## src/rtl/blob_tracker.sv

```systemverilog
// Per-frame colour-blob tracker: counts target pixels in equal-width column zones,
// then reports the busiest zone, the frame total and a persistence-filtered detect flag.
module blob_tracker #(
    parameter int H_ACTIVE   = 640,
    parameter int N_ZONES    = 4,
    parameter int COUNT_W    = 19,
    parameter int MIN_PIXELS = 100,
    parameter int PERSIST    = 3
) (
    input  logic                       clk,
    input  logic                       rst_n,
    input  logic                       pixel_valid,
    input  logic                       vsync,
    input  logic                       is_orange,
    output logic [$clog2(N_ZONES)-1:0] zone_idx,
    output logic [COUNT_W-1:0]         total_count,
    output logic                       detected,
    output logic                       result_valid,
    output logic                       overrun
);

    localparam int ZONE_W = H_ACTIVE / N_ZONES;
    localparam int ZI_W   = $clog2(N_ZONES);
    localparam int X_W    = $clog2(H_ACTIVE + 1);
    localparam int P_W    = $clog2(PERSIST + 1);
    localparam int CMP_W  = (COUNT_W > 32) ? COUNT_W : 32;
    localparam logic [COUNT_W-1:0] CNT_MAX = '1;

    typedef enum logic [1:0] {IDLE, SCAN, UPDATE} state_t;

    state_t               r_state, w_nextState;
    logic                 r_vsync, r_armed, r_frameEnd;
    logic [X_W-1:0]       r_x, r_boundary;
    logic [ZI_W-1:0]      r_z;
    logic [COUNT_W-1:0]   r_acc    [N_ZONES];
    logic [COUNT_W-1:0]   r_shadow [N_ZONES];
    logic [COUNT_W-1:0]   w_accNext[N_ZONES];
    logic [ZI_W-1:0]      r_scanIdx, r_maxIdx, w_maxIdxNext;
    logic [COUNT_W-1:0]   r_maxVal, r_sum, w_val, w_sumNext, w_maxValNext;
    logic [COUNT_W:0]     w_sumWide;
    logic [P_W-1:0]       r_persist, w_persistNext;
    logic                 w_snap, w_lastZone, w_hit;
    logic [ZI_W-1:0]      r_zoneIdx;
    logic [COUNT_W-1:0]   r_totalCount;
    logic                 r_detected, r_resultValid, r_overrun;

    assign zone_idx     = r_zoneIdx;
    assign total_count  = r_totalCount;
    assign detected     = r_detected;
    assign result_valid = r_resultValid;
    assign overrun      = r_overrun;

    // Frame end needs vsync to have been seen high since reset, so a vsync held low
    // across reset release cannot fake a falling edge.
    always_ff @(posedge clk or negedge rst_n) begin
        if (!rst_n) begin
            r_vsync    <= 1'b1;
            r_armed    <= 1'b0;
            r_frameEnd <= 1'b0;
        end else begin
            r_vsync    <= vsync;
            r_armed    <= r_armed | vsync;
            r_frameEnd <= r_armed & r_vsync & ~vsync;
        end
    end

    // Zone boundaries are tracked with a running compare value instead of a divide.
    always_ff @(posedge clk or negedge rst_n) begin
        if (!rst_n) begin
            r_x        <= '0;
            r_z        <= '0;
            r_boundary <= X_W'(ZONE_W - 1);
        end else if (pixel_valid) begin
            if (r_x != '1)
                r_x <= r_x + 1'b1;
            if (r_x == r_boundary && r_z != ZI_W'(N_ZONES - 1)) begin
                r_z        <= r_z + 1'b1;
                r_boundary <= r_boundary + X_W'(ZONE_W);
            end
        end else begin
            r_x        <= '0;
            r_z        <= '0;
            r_boundary <= X_W'(ZONE_W - 1);
        end
    end

    always_comb begin
        for (int i = 0; i < N_ZONES; i++) begin
            w_accNext[i] = w_snap ? '0 : r_acc[i];
            if (pixel_valid && is_orange && r_z == ZI_W'(i) && w_accNext[i] != CNT_MAX)
                w_accNext[i] = w_accNext[i] + 1'b1;
        end
    end

    always_ff @(posedge clk or negedge rst_n) begin
        if (!rst_n) begin
            for (int i = 0; i < N_ZONES; i++) begin
                r_acc[i]    <= '0;
                r_shadow[i] <= '0;
            end
        end else begin
            r_acc <= w_accNext;
            if (w_snap)
                r_shadow <= r_acc;
        end
    end

    always_ff @(posedge clk or negedge rst_n) begin
        if (!rst_n)
            r_state <= IDLE;
        else
            r_state <= w_nextState;
    end

    always_comb begin
        w_nextState = r_state;
        w_snap      = 1'b0;
        case (r_state)
            IDLE: begin
                if (r_frameEnd) begin
                    w_snap      = 1'b1;
                    w_nextState = SCAN;
                end
            end
            SCAN:    if (w_lastZone) w_nextState = UPDATE;
            UPDATE:  w_nextState = IDLE;
            default: w_nextState = IDLE;
        endcase
    end

    // Strict greater-than keeps the lower zone on ties and zone 0 on an empty frame.
    always_comb begin
        w_lastZone   = (r_scanIdx == ZI_W'(N_ZONES - 1));
        w_val        = r_shadow[r_scanIdx];
        w_sumWide    = {1'b0, r_sum} + {1'b0, w_val};
        w_sumNext    = w_sumWide[COUNT_W] ? CNT_MAX : w_sumWide[COUNT_W-1:0];
        w_maxValNext = r_maxVal;
        w_maxIdxNext = r_maxIdx;
        if (w_val > r_maxVal) begin
            w_maxValNext = w_val;
            w_maxIdxNext = r_scanIdx;
        end
        w_hit = (CMP_W'(w_sumNext) >= CMP_W'(MIN_PIXELS));
        if (!w_hit)
            w_persistNext = '0;
        else if (r_persist == P_W'(PERSIST))
            w_persistNext = r_persist;
        else
            w_persistNext = r_persist + 1'b1;
    end

    // Results are registered on the last scan step so they are visible during UPDATE.
    always_ff @(posedge clk or negedge rst_n) begin
        if (!rst_n) begin
            r_scanIdx     <= '0;
            r_sum         <= '0;
            r_maxVal      <= '0;
            r_maxIdx      <= '0;
            r_persist     <= '0;
            r_zoneIdx     <= '0;
            r_totalCount  <= '0;
            r_detected    <= 1'b0;
            r_resultValid <= 1'b0;
            r_overrun     <= 1'b0;
        end else begin
            r_resultValid <= 1'b0;
            if (r_frameEnd && r_state != IDLE)
                r_overrun <= 1'b1;
            if (w_snap) begin
                r_scanIdx <= '0;
                r_sum     <= '0;
                r_maxVal  <= '0;
                r_maxIdx  <= '0;
            end else if (r_state == SCAN) begin
                r_scanIdx <= r_scanIdx + 1'b1;
                r_sum     <= w_sumNext;
                r_maxVal  <= w_maxValNext;
                r_maxIdx  <= w_maxIdxNext;
                if (w_lastZone) begin
                    r_zoneIdx     <= w_maxIdxNext;
                    r_totalCount  <= w_sumNext;
                    r_resultValid <= 1'b1;
                    r_persist     <= w_persistNext;
                    r_detected    <= (w_persistNext == P_W'(PERSIST));
                end
            end
        end
    end

endmodule

```

## config.mk

```make
export PLATFORM = ihp-sg13g2
export DESIGN_NAME = blob_tracker
export DESIGN_NICKNAME = d
export VERILOG_FILES = /design/src/rtl/blob_tracker.sv
export SDC_FILE = /design/constraint.sdc
export NUM_CORES = 1
export LEC_CHECK = 0
export ABC_AREA = 1
export BUFFER_PORTS_ARGS = -buffer_cell sg13g2_buf_4
export CORE_ASPECT_RATIO = 1.25
export CORE_MARGIN = 20
export CORE_UTILIZATION = 56
export DETAILED_ROUTE_END_ITERATION = 7
export PLACE_DENSITY = 0.79
export SLEW_MARGIN = 20
export SYNTH_ARGS = -nofsm -noshare
export SYNTH_HDL_FRONTEND = slang
export SYNTH_SLANG_ARGS = --single-unit
```

## constraint.sdc

```tcl
create_clock -name clk -period 2.3 [get_ports clk]
set_input_delay 0.115 -clock clk [delete_from_list [all_inputs] [get_ports clk]]
set_output_delay 0.115 -clock clk [all_outputs]
set_load 0.01 [all_outputs]
```

[After elaboration in Yosys (flattened, before gate mapping)]
Index checks and enable logic that the tools add are counted.
Cells by class
  $add $sub $neg: 10
  $lt $le $gt $ge: 3
  eq/ne operators: 18
  multiplexer cells: 38
  bitwise gates (word level): 6
  reduce and logical (&&, ||, !) cells: 19
Operator list (count)
  $mux W19: 16
  $add A19 B1 Y19 const B: 4
  $ne A19 B19 Y1 const B: 4
  $mux W10: 4
  $bmux W19 S2: 1
  $mux W2: 11
  $add A19 B19 Y20: 1
  $ge A19 B7 Y1 const B: 1
  $gt A19 B19 Y1: 1
  $logic_and A1 B1 Y1: 11
  $add A10 B1 Y10 const B: 1
  $add A10 B8 Y10 const B: 1
  $eq A10 B10 Y1: 1
  $eq A2 B2 Y1 const B: 5
  $ne A10 B10 Y1 const B: 1
  $add A2 B1 Y2 const B: 3
  $ne A2 B2 Y1 const B: 3
  $reduce_bool A2 Y1: 3
  $mux W1: 5
  $eq A2 B1 Y1 const B: 2
  $logic_not A2 Y1: 2
  $ne A2 B1 Y1 const B: 2
  $pmux W2 S2: 1
  $reduce_and A2 Y1: 2
  other kinds (6): 8
Storage, ports and cells
  register bits after elaboration: 247
  input bits: 5
  output and inout bits: 24
  word-level logic and storage cells: 119

[Logic depth before layout (Yosys ltp)]
Gate-level depths: netlist of the first run.
  word-level depth: 9
  mapped depth: 34
  gate-level depth less buffers: 33

[Worst setup path before layout of the first run]
OpenSTA, ideal clock, no wires.
  path type: flip-flop to flip-flop
  start point: register r_scanIdx[0]
  end point: register r_persist[0]
  setup time: 117 ps
  arrival time: 2185 ps
  required time: 2183 ps
  path slack: -2 ps
  stages on the path, launching flop included: 33
  buffers on the path: 3
  clock period less this slack: 2302 ps
  path through: dfrbpq_1 > buf_16 > inv_8 > buf_16 > nand2b_2 > nand3_1 > nand2_2 > nand2_2 > o21ai_1 > nand2_2 > nand2_2 > nand2_2 > nand3_1 > nand3_1 > nand2_2 > nand3_1 > nand2_2 > nand3_1 > nand2_2 > nand3_1 > nand2_2 > nand2_2 > nand2_2 > nand2_2 > nand2_2 > nand2_2 > nand2_2 > buf_8 > a21oi_2 > nand2b_1 > nand2_2 > nand2_2 > nand2_2
Between the ends
  word-level cells in the longest chain between the ends: 8
  elaborated cells on any way between the ends: 10
  classes of those cells: 1 x add/sub; 1 x order compare; 1 x eq/ne; 5 x mux; 1 x bitwise; 1 x reduce/logical
RTL lines
  start: declaration: line 38  | logic [ZI_W-1:0] r_scanIdx, r_maxIdx, w_maxIdxNext;
  start signal: assignment: line 175  | r_scanIdx <= r_scanIdx + 1'b1;
  $not A2 Y3 (implied by the code): line 134  | w_val = r_shadow[r_scanIdx];
  $bmux W19 S2: line 134
  $mux W19 (implied by the code) (2 in a row): line 134
  $add A19 B19 Y20: line 135  | w_sumWide = {1'b0, r_sum} + {1'b0, w_val};
  $mux W19: line 136  | w_sumNext = w_sumWide[COUNT_W] ? CNT_MAX : w_sumWide[COUNT_W-1:0];
  $ge A19 B7 Y1: line 143  | w_hit = (CMP_W'(w_sumNext) >= CMP_W'(MIN_PIXELS));
  $mux W2: line 144  | if (!w_hit)
  end signal: assignment: line 183  | r_persist <= w_persistNext;
  end: declaration: line 41  | logic [P_W-1:0] r_persist, w_persistNext;
Several ways; a longest one is shown, not always the timed one. The select of a mux whose other input is x is not followed.
A chain may end at the register's enable or synchronous reset.

[Worst setup path after layout of the first run]
Ends and elaborated chain as after synthesis.

==> impl_metrics.env, run 1 <==
export IMPL_status="complete, but fails checks"
export IMPL_violations="negative setup slack"
export IMPL_relSlewSlack=0.863
export IMPL_fp_row_count=58
export IMPL_wl_per_cell_um=24.7
export IMPL_grt_pass1_wl_um=70700
export IMPL_ir_drop_mv=12.1
export IMPL_cts_buffer_depth=3
export IMPL_wl_um=45900
export IMPL_yosys_warnings=1
export IMPL_ios=29
export IMPL_fmax_mhz=374
export IMPL_antenna_found_initial=0
export IMPL_hp_class="in2reg"
export IMPL_clock_sinks=243
export IMPL_worst_setup_path_start_kind="flip-flop"
export IMPL_tightest_slew_ps=345
export IMPL_grt_pass1_vias=10800
export IMPL_clk_latency_ps=290
export IMPL_die_h_um=264
export IMPL_drtIter0Drc=727
export IMPL_ant_nets=0
export IMPL_via_count=11400
export IMPL_rsz0062_at_grt="true"
export IMPL_hold_viol=0
export IMPL_drive_gt1_frac=0.146
export IMPL_crit_top_cell="buf_1"
export IMPL_powerDensity_nw_per_um2=599
export IMPL_worstSetupPathType="reg2reg"
export IMPL_grt_max_degree=9
export IMPL_grt_total_usage=0.103
export IMPL_power_internal_mw=11.6
export IMPL_switching_power_mw=4.83
export IMPL_cp_arrival_ps=2860
export IMPL_tap_cells=0
export IMPL_final_cell_mix="buf_1 (351), dfrbpq_1 (241), inv_1 (195)"
export IMPL_io_buffer_count=28
export IMPL_pre_cts_slack_ps=-215
export IMPL_ys_seq_area_frac=0.532
export IMPL_final_max_slew_violation_count=0
export IMPL_setup_tns_ps=-9540
export IMPL_ys_seq_elements=243
export IMPL_worst_slack_ps=-377
export IMPL_viasPerCell=6.13
export IMPL_area_delta_synth_final_pct=22.3
export IMPL_grt_overflow=0
export IMPL_nets=1866
export IMPL_numCtsBuffers=40
export IMPL_ys_flop_type="dfrbpq_1"
export IMPL_final_common_cell="buf_1"
export IMPL_power_frac_seq=0.418
export IMPL_clkPwrFrac=0.219
export IMPL_ctsHtreeMaxLevel=3
export IMPL_antenna_cells=0
export IMPL_synth_area_per_cell_sq_um=15.5
export IMPL_drv_fanout=0
export IMPL_cp_num_buf_inv=16
export IMPL_cp_max_fo=8
export IMPL_timing_max_cap_violations=0
export IMPL_layout_min_cycle_time_ps=2680
export IMPL_crit_family="buffers and inverters"
export IMPL_setup_viol=64
export IMPL_worstPathRequired_ps=2480
export IMPL_die_w_um=219
export IMPL_root_buffer="buf_8"
export IMPL_postSynthCellCount=1449
export IMPL_crit_slowest_cell="dfrbpq_2"
export IMPL_drcViolationCount=0
export IMPL_clock_skew_ps=11.2
export IMPL_place_gp_congestion=0.488
export IMPL_synth_nets=1454
export IMPL_combPwrFrac=0.363
export IMPL_path_clk_slew_ps=30
export IMPL_core_area_sq_um=39100
export IMPL_critical_path_max_stage_delay_ps=200
export IMPL_swShare=0.295
export IMPL_place_hpwl_um=33200
export IMPL_end_kind="flip-flop"
export IMPL_die_area_sq_um=57700
export IMPL_synth_cell_types=37
export IMPL_fin_crit_sh=1.16
export IMPL_syn_area_sq_um=22400
export IMPL_p_leak_nw=946
export IMPL_cts_tree="done"
export IMPL_drtPass1Iterations=5
export IMPL_initial_core_util=0.572
==> area by class of cell <==
class	instances	area, sq um
sequential	243	11900
clock buffer	42	1710
multi-input combinational	941	8940
timing repair buffer	424	3620
fill	1680	11800
inverter	211	1210
==> power by group through the flow <==
stage               clock network, mW  registers, mW  logic, mW
global route                     3.74           6.90       6.49
detailed placement                  0           6.89       4.88
global placement                    0           6.88       4.74
floorplan                           0           6.86       2.97
CTS                              3.60           6.86       5.52
finish                           3.59           6.86       5.95
==> kinds of logic (layout without fill, tap and decap cells) <==
logic type	count (synthesis)	after routing	share of synthesized area
mux	7	7	0.00567
compound gates	293	293	0.125
buf+inv	265	677	0.0797
flops	243	243	0.532
xor+xnor	49	49	0.0318
simple gates	592	592	0.226
==> flip-flops by register name (all words and copies together) (netlist names) <==
name / count
r_maxVal: 19
r_sum: 19
r_shadow: 76
detected: 1
result_valid: 1
r_state: 2
r_vsync: 1
r_acc: 76
r_scanIdx: 2
r_x: 10
r_armed: 1
overrun: 1
r_maxIdx: 2
r_boundary: 6
total_count: 19
r_frameEnd: 1
r_persist: 2
r_z: 2
zone_idx: 2
==> layer usage <==
metal | GRT usage | up-vias | routed length (um)
Metal1 | - | 5711 | -
Metal2 | 0.283 | 5153 | 25100
Metal3 | 0.132 | 547 | 16700
Metal4 | 0.0170 | 6 | 4180
Metal5 | 0 | - | 11
==> per-stage QoR <==
step	total power [mW]	std cells	utilization	cell area [sq um]	hold WS (ps)
finish	16.4	1861	0.699	27400	35.2
global route	17.1	1861	0.699	27400	13.4
CTS	16.0	1831	0.689	27000	14.0
detailed placement	11.8	1711	0.625	24500	239
global placement	11.6	1711	0.625	24500	232
floorplan	9.83	1449	-	22400	174
==> worst paths after layout <==
path / cells past startpoint / endpoint / slack, ps / startpoint
max: 31 / r_persist[0] / -380 / r_scanIdx[0]
min: 3 / r_x[1] / 40 / pixel_valid
max reg2reg: 31 / r_persist[0] / -380 / r_scanIdx[0]
min reg2reg: 1 / r_frameEnd / 240 / r_vsync
max in group asynchronous: 5 / r_maxVal[7] / 1450 / rst_n
min in group asynchronous: 1 / r_acc[57] / 50 / rst_n
==> worst min-delay path, cell delays in order <==
cell,delay (ps)
buf_4,70
nand2_1,50
o21ai_1,50
==> repair_timing <==
action / 4_1_cts / 5_1_grt
hold endpoints to repair: 5 / 0
gates cloned: 0 / 0
hold buffers: 2 / 0
setup endpoints to repair: 72 / 80
setup buffers: 84 / 41
pin swaps: 30 / 37
gates resized for setup: 53 / 41
==> Yosys cell counts, types with 3 or more instances <==
cell type,count,area share
a21oi_1,62,0.025
xnor2_1,43,0.028
buf_1,38,0.012
buf_2,7,0.0028
nor2b_1,37,0.015
xor2_1,6,0.0039
a221oi_1,6,0.0039
nor4_2,4,0.0039
inv_1,199,0.048
nand3b_1,5,0.0028
nand2_1,210,0.068
nor2b_2,5,0.0028
nor3_2,5,0.0036
a22oi_1,28,0.014
a21o_1,15,0.0085
nand4_1,13,0.0063
nor3_1,28,0.011
inv_2,8,0.0026
nand3_1,42,0.017
buf_8,6,0.0063
dfrbpq_1,243,0.53
o21ai_1,180,0.073
nor2_2,22,0.011
mux2_1,7,0.0057
nand2_2,49,0.024
nor2_1,134,0.043
and2_1,3,0.0012
nor4_1,11,0.0053
nand2b_1,20,0.0081
No activity file was read; power rests on OpenSTA's default activity.
==> run 2, diff against run 1 <==
==> constraint.sdc (replaced) <==
create_clock -name clk -period 2.17 [get_ports clk]
set_input_delay 0.1085 -clock clk [delete_from_list [all_inputs] [get_ports clk]]
set_output_delay 0.1085 -clock clk [all_outputs]
set_load 0.01 [all_outputs]
==> impl_metrics.env, run 2 (synthesis results as in run 1) <==
export IMPL_setup_viol=82
export IMPL_ant_nets=0
export IMPL_final_common_cell="buf_1"
export IMPL_grt_overflow=0
export IMPL_largestRegisters="r_acc x76, r_shadow x76"
export IMPL_status="complete, but fails checks"
export IMPL_viasPerCell=6.32
export IMPL_p_leak_nw=905
export IMPL_power_internal_mw=12.3
export IMPL_final_max_slew_violation_count=0
export IMPL_antenna_cells=0
export IMPL_clock_skew_ps=10.6
export IMPL_cp_num_buf_inv=16
export IMPL_io_buffer_count=28
export IMPL_swShare=0.298
export IMPL_layout_min_cycle_time_ps=2670
export IMPL_clkPwrFrac=0.220
export IMPL_initial_core_util=0.572
export IMPL_place_gp_congestion=0.477
export IMPL_crit_top_cell="buf_1"
export IMPL_combPwrFrac=0.364
export IMPL_clock_sinks=243
export IMPL_worstPathRequired_ps=2360
export IMPL_ir_drop_mv=18.6
export IMPL_pre_cts_slack_ps=-350
export IMPL_cp_max_fo=8
export IMPL_rsz0062_at_grt="true"
export IMPL_powerDensity_nw_per_um2=610
export IMPL_die_area_sq_um=57700
export IMPL_relSlewSlack=0.873
export IMPL_violations="negative setup slack"
export IMPL_grt_pass1_wl_um=78700
export IMPL_fmax_mhz=375
export IMPL_die_h_um=264
export IMPL_worst_setup_path_start_kind="flip-flop"
export IMPL_nets=1975
export IMPL_via_count=12400
export IMPL_grt_max_degree=9
export IMPL_fin_crit_sh=1.23
export IMPL_grt_pass1_vias=11700
export IMPL_fp_row_count=58
export IMPL_wl_um=51500
export IMPL_ctsHtreeMaxLevel=3
export IMPL_cts_tree="done"
export IMPL_clk_latency_ps=300
export IMPL_tap_cells=0
export IMPL_grt_total_usage=0.115
export IMPL_regArea_sq_um=11900
export IMPL_path_clk_slew_ps=30
export IMPL_crit_slowest_cell="dfrbpq_2"
export IMPL_area_delta_synth_final_pct=28.2
export IMPL_worst_slack_ps=-497
export IMPL_timing_max_cap_violations=0
export IMPL_holdWs_ps=20.4
export IMPL_numCtsBuffers=40
export IMPL_worstSetupPathType="reg2reg"
export IMPL_end_kind="flip-flop"
export IMPL_drtIter0Drc=1060
export IMPL_place_hpwl_um=33100
export IMPL_wl_per_cell_um=26.2
export IMPL_placed_area_sq_um=24700
export IMPL_cts_buffer_depth=3
export IMPL_hold_viol=0
export IMPL_cp_arrival_ps=2850
export IMPL_core_area_sq_um=39100
export IMPL_multiInputGateArea_sq_um=9120
export IMPL_final_cell_mix="buf_1 (432), dfrbpq_1 (239), inv_1 (189)"
export IMPL_hp_class="in2reg"
export IMPL_nFillCells=1515
export IMPL_drive_gt1_frac=0.174
export IMPL_die_w_um=219
export IMPL_drv_fanout=0
export IMPL_antenna_found_initial=0
export IMPL_switching_power_mw=5.21
export IMPL_ios=29
export IMPL_tightest_slew_ps=319
export IMPL_critical_path_max_stage_delay_ps=280
export IMPL_drcViolationCount=0
export IMPL_drtPass1Iterations=5
export IMPL_final_area_sq_um=28700
export IMPL_root_buffer="buf_8"
export IMPL_power_frac_seq=0.416
export IMPL_crit_family="buffers and inverters"
run 2: changes by cell type in the layout (fill, tap and decap cells not counted), moves of 8 or more:
cell / delta
buf_2: +16
nor2_1: -16
nor2_2: +16
nor3_1: -8
buf_8: +9
buf_1: +81
nor3_2: +8
run 2: area by class of cell:
| cell class | count | share of cell area |
|---|---|---|
| clock buffer | 42 | 0.0595 |
| sequential | 243 | 0.415 |
| multi-input combinational | 941 | 0.317 |
| timing repair buffer | 533 | 0.165 |
| inverter | 211 | 0.0435 |
run 2: path summary, 6_finish.rpt:
kind	startpoint	endpoint	slack [ps]	cells past startpoint
max in group asynchronous	rst_n	r_sum[9]	1320	4
min reg2reg	r_vsync	r_frameEnd	250	1
max	r_scanIdx[0]	detected	-500	30
min	pixel_valid	r_x[3]	20	3
min in group asynchronous	rst_n	r_acc[56]	50	1
max reg2reg	r_scanIdx[0]	detected	-500	30
run 2: what timing repair did:
item                                   in CTS  in global routing
resized for setup                          85                 92
hold buffers                                2                  0
setup endpoints to repair                  76                110
pin swaps                                  49                 83
endpoints found under the hold margin       6                  0
setup buffers                             205                 80
run 2: tightest hold or removal path: stages:
cell and delay (ps):
buf_4 70, o21ai_1 40, o21ai_1 60
run 2: power groups by stage:
stage / sequential (mW) / clock (mW) / combinational (mW)
after floorplan: 7.27 / 0 / 3.15
after global placement: 7.29 / 0 / 5.02
after detailed placement: 7.31 / 0 / 5.17
after CTS: 7.27 / 3.83 / 5.81
after global routing: 7.33 / 4.00 / 7.00
final: 7.29 / 3.85 / 6.38
run 2: layer usage:
metal	wire, um	GRT usage	vias to the layer above
Metal3	18300	0.144	798
Metal5	30	0	-
Metal1	-	-	5916
Metal2	26700	0.320	5723
Metal4	6490	0.0188	10
run 2: per-stage QoR:
step,util,setup TNS (ps),total power [mW],std cells
floorplan,-,-645,10.4,1449
global placement,0.631,-10990,12.3,1748
detailed placement,0.631,-15600,12.5,1748
CTS,0.726,-14800,16.9,1996
global route,0.733,-42000,18.3,1970
finish,0.733,-25950,17.5,1970
==> run 3, diff against run 2 <==
--- a/config.mk
+++ b/config.mk
@@ -12,7 +12,8 @@
 export CORE_UTILIZATION = 56
 export DETAILED_ROUTE_END_ITERATION = 7
 export PLACE_DENSITY = 0.79
-export SLEW_MARGIN = 20
+export SKIP_LAST_GASP = 1
+export SLEW_MARGIN = 30
 export SYNTH_ARGS = -nofsm -noshare
 export SYNTH_HDL_FRONTEND = slang
 export SYNTH_SLANG_ARGS = --single-unit
==> constraint.sdc (replaced) <==
create_clock -name clk -period 2.17 [get_ports clk]
set_input_delay 0.3255 -clock clk [delete_from_list [all_inputs] [get_ports clk]]
set_output_delay 0.3255 -clock clk [all_outputs]
set_load 0.01 [all_outputs]
==> impl_metrics.env, run 3 (synthesis results as in run 1) <==
export IMPL_power_mw=17.5
export IMPL_setup_viol=80
export IMPL_powerDensity_nw_per_um2=618
export IMPL_crit_slowest_cell="dfrbpq_2"
export IMPL_status="complete, but fails checks"
export IMPL_drtPass1Iterations=4
export IMPL_grt_pass1_vias=11300
export IMPL_end_kind="flip-flop"
export IMPL_nets=1928
export IMPL_switching_power_mw=5.10
export IMPL_clkPwrFrac=0.219
export IMPL_tap_cells=0
export IMPL_worst_setup_path_start_kind="flip-flop"
export IMPL_ant_nets=0
export IMPL_final_cell_mix="buf_1 (400), dfrbpq_1 (240), inv_1 (192)"
export IMPL_core_area_sq_um=39100
export IMPL_hold_viol=0
export IMPL_cp_max_fo=8
export IMPL_clock_skew_ps=8.11
export IMPL_hp_class="in2reg"
export IMPL_power_frac_seq=0.417
export IMPL_place_gp_congestion=0.496
export IMPL_antenna_cells=0
export IMPL_worst_slack_ps=-466
export IMPL_cts_hold_buf=0
export IMPL_root_buffer="buf_8"
export IMPL_holdWs_ps=164
export IMPL_worstSetupPathType="reg2reg"
export IMPL_worstPathRequired_ps=2350
export IMPL_ir_drop_mv=10.6
export IMPL_rsz0062_at_grt="true"
export IMPL_critical_path_max_stage_delay_ps=250
export IMPL_post_place_cells=1786
export IMPL_cts_tree="done"
export IMPL_final_common_cell="buf_1"
export IMPL_timing_max_cap_violations=0
export IMPL_crit_top_cell="nand2_2"
export IMPL_ios=29
export IMPL_clk_latency_ps=300
export IMPL_antenna_found_initial=0
export IMPL_numCtsBuffers=40
export IMPL_final_max_slew_violation_count=0
export IMPL_clock_sinks=243
export IMPL_combPwrFrac=0.364
export IMPL_relSlewSlack=0.903
export IMPL_final_util=0.721
export IMPL_tightest_slew_ps=244
export IMPL_drv_fanout=0
export IMPL_via_count=11900
export IMPL_wl_per_cell_um=25.2
export IMPL_grt_overflow=0
export IMPL_drcViolationCount=0
export IMPL_grt_pass1_wl_um=74200
export IMPL_largestRegisters="r_acc x76, r_shadow x76"
export IMPL_die_w_um=219
export IMPL_die_area_sq_um=57700
export IMPL_grt_total_usage=0.108
export IMPL_stdcell_count=1923
export IMPL_drtIter0Drc=848
export IMPL_fin_crit_sh=1.21
export IMPL_violations="negative setup slack"
export IMPL_drive_gt1_frac=0.162
export IMPL_power_internal_mw=12.4
export IMPL_swShare=0.292
export IMPL_cts_buffer_depth=3
export IMPL_area_delta_synth_final_pct=26.1
export IMPL_place_hpwl_um=33800
export IMPL_fmax_mhz=379
export IMPL_die_h_um=264
export IMPL_io_buffer_count=28
export IMPL_cp_arrival_ps=2820
export IMPL_setup_tns_ps=-23870
export IMPL_viasPerCell=6.20
export IMPL_ctsHtreeMaxLevel=3
export IMPL_nFillCells=1633
export IMPL_fp_row_count=58
export IMPL_path_clk_slew_ps=30
export IMPL_wl_um=48500
export IMPL_pre_cts_slack_ps=-367
export IMPL_grt_max_degree=9
export IMPL_placed_area_sq_um=25000
export IMPL_final_area_sq_um=28200
export IMPL_initial_core_util=0.572
export IMPL_layout_min_cycle_time_ps=2640
export IMPL_p_leak_nw=906
run 3: layer usage:
| metal | GRT usage | vias up | wire [um] |
|---|---|---|---|
| Metal1 | - | 5825 | - |
| Metal2 | 0.303 | 5450 | 26200 |
| Metal3 | 0.137 | 640 | 17300 |
| Metal4 | 0.0123 | 8 | 5020 |
| Metal5 | 0 | - | 15 |
run 3: final cells by class:
cell class	instances	area (sq um)	area share
sequential	243	11900	0.422
clock buffer	42	1710	0.0605
multi-input combinational	941	9040	0.320
timing repair buffer	486	4370	0.155
inverter	211	1210	0.0429
run 3: final timing paths:
path,slack [ps],cells past startpoint,to,from
worst max-delay path,-470,31,r_persist[0],r_scanIdx[0]
worst min-delay path,160,2,r_frameEnd,vsync
worst max register to register,-470,31,r_persist[0],r_scanIdx[0]
worst min register to register,240,1,r_frameEnd,r_vsync
max in group asynchronous,1160,4,r_shadow[31],rst_n
min in group asynchronous,390,2,r_shadow[35],rst_n
run 3: what timing repair did:
item                                    in CTS  in global routing
pin swaps                                   21                 57
setup buffers                               97                 53
gates resized for setup                     43                 94
endpoints found under the setup margin      78                 98
run 3: critical path, delay by kind of cell, from the launching register on:
kind / cells / cell delay (ps)
buffers and inverters: 4 / 330
AND/OR/NAND/NOR: 26 / 1780
flip-flops: 1 / 250
AO/OA/AOI/OAI: 1 / 160
run 3: power by group through the flow:
| stage | clock network [mW] | registers [mW] | logic [mW] |
|---|---|---|---|
| 2_1_floorplan | 0 | 7.27 | 3.15 |
| 3_3_place_gp | 0 | 7.29 | 5.07 |
| 3_5_place_dp | 0 | 7.31 | 5.21 |
| 4_1_cts | 3.83 | 7.27 | 5.70 |
| 5_1_grt | 4.00 | 7.33 | 6.93 |
| 6_report | 3.83 | 7.28 | 6.35 |
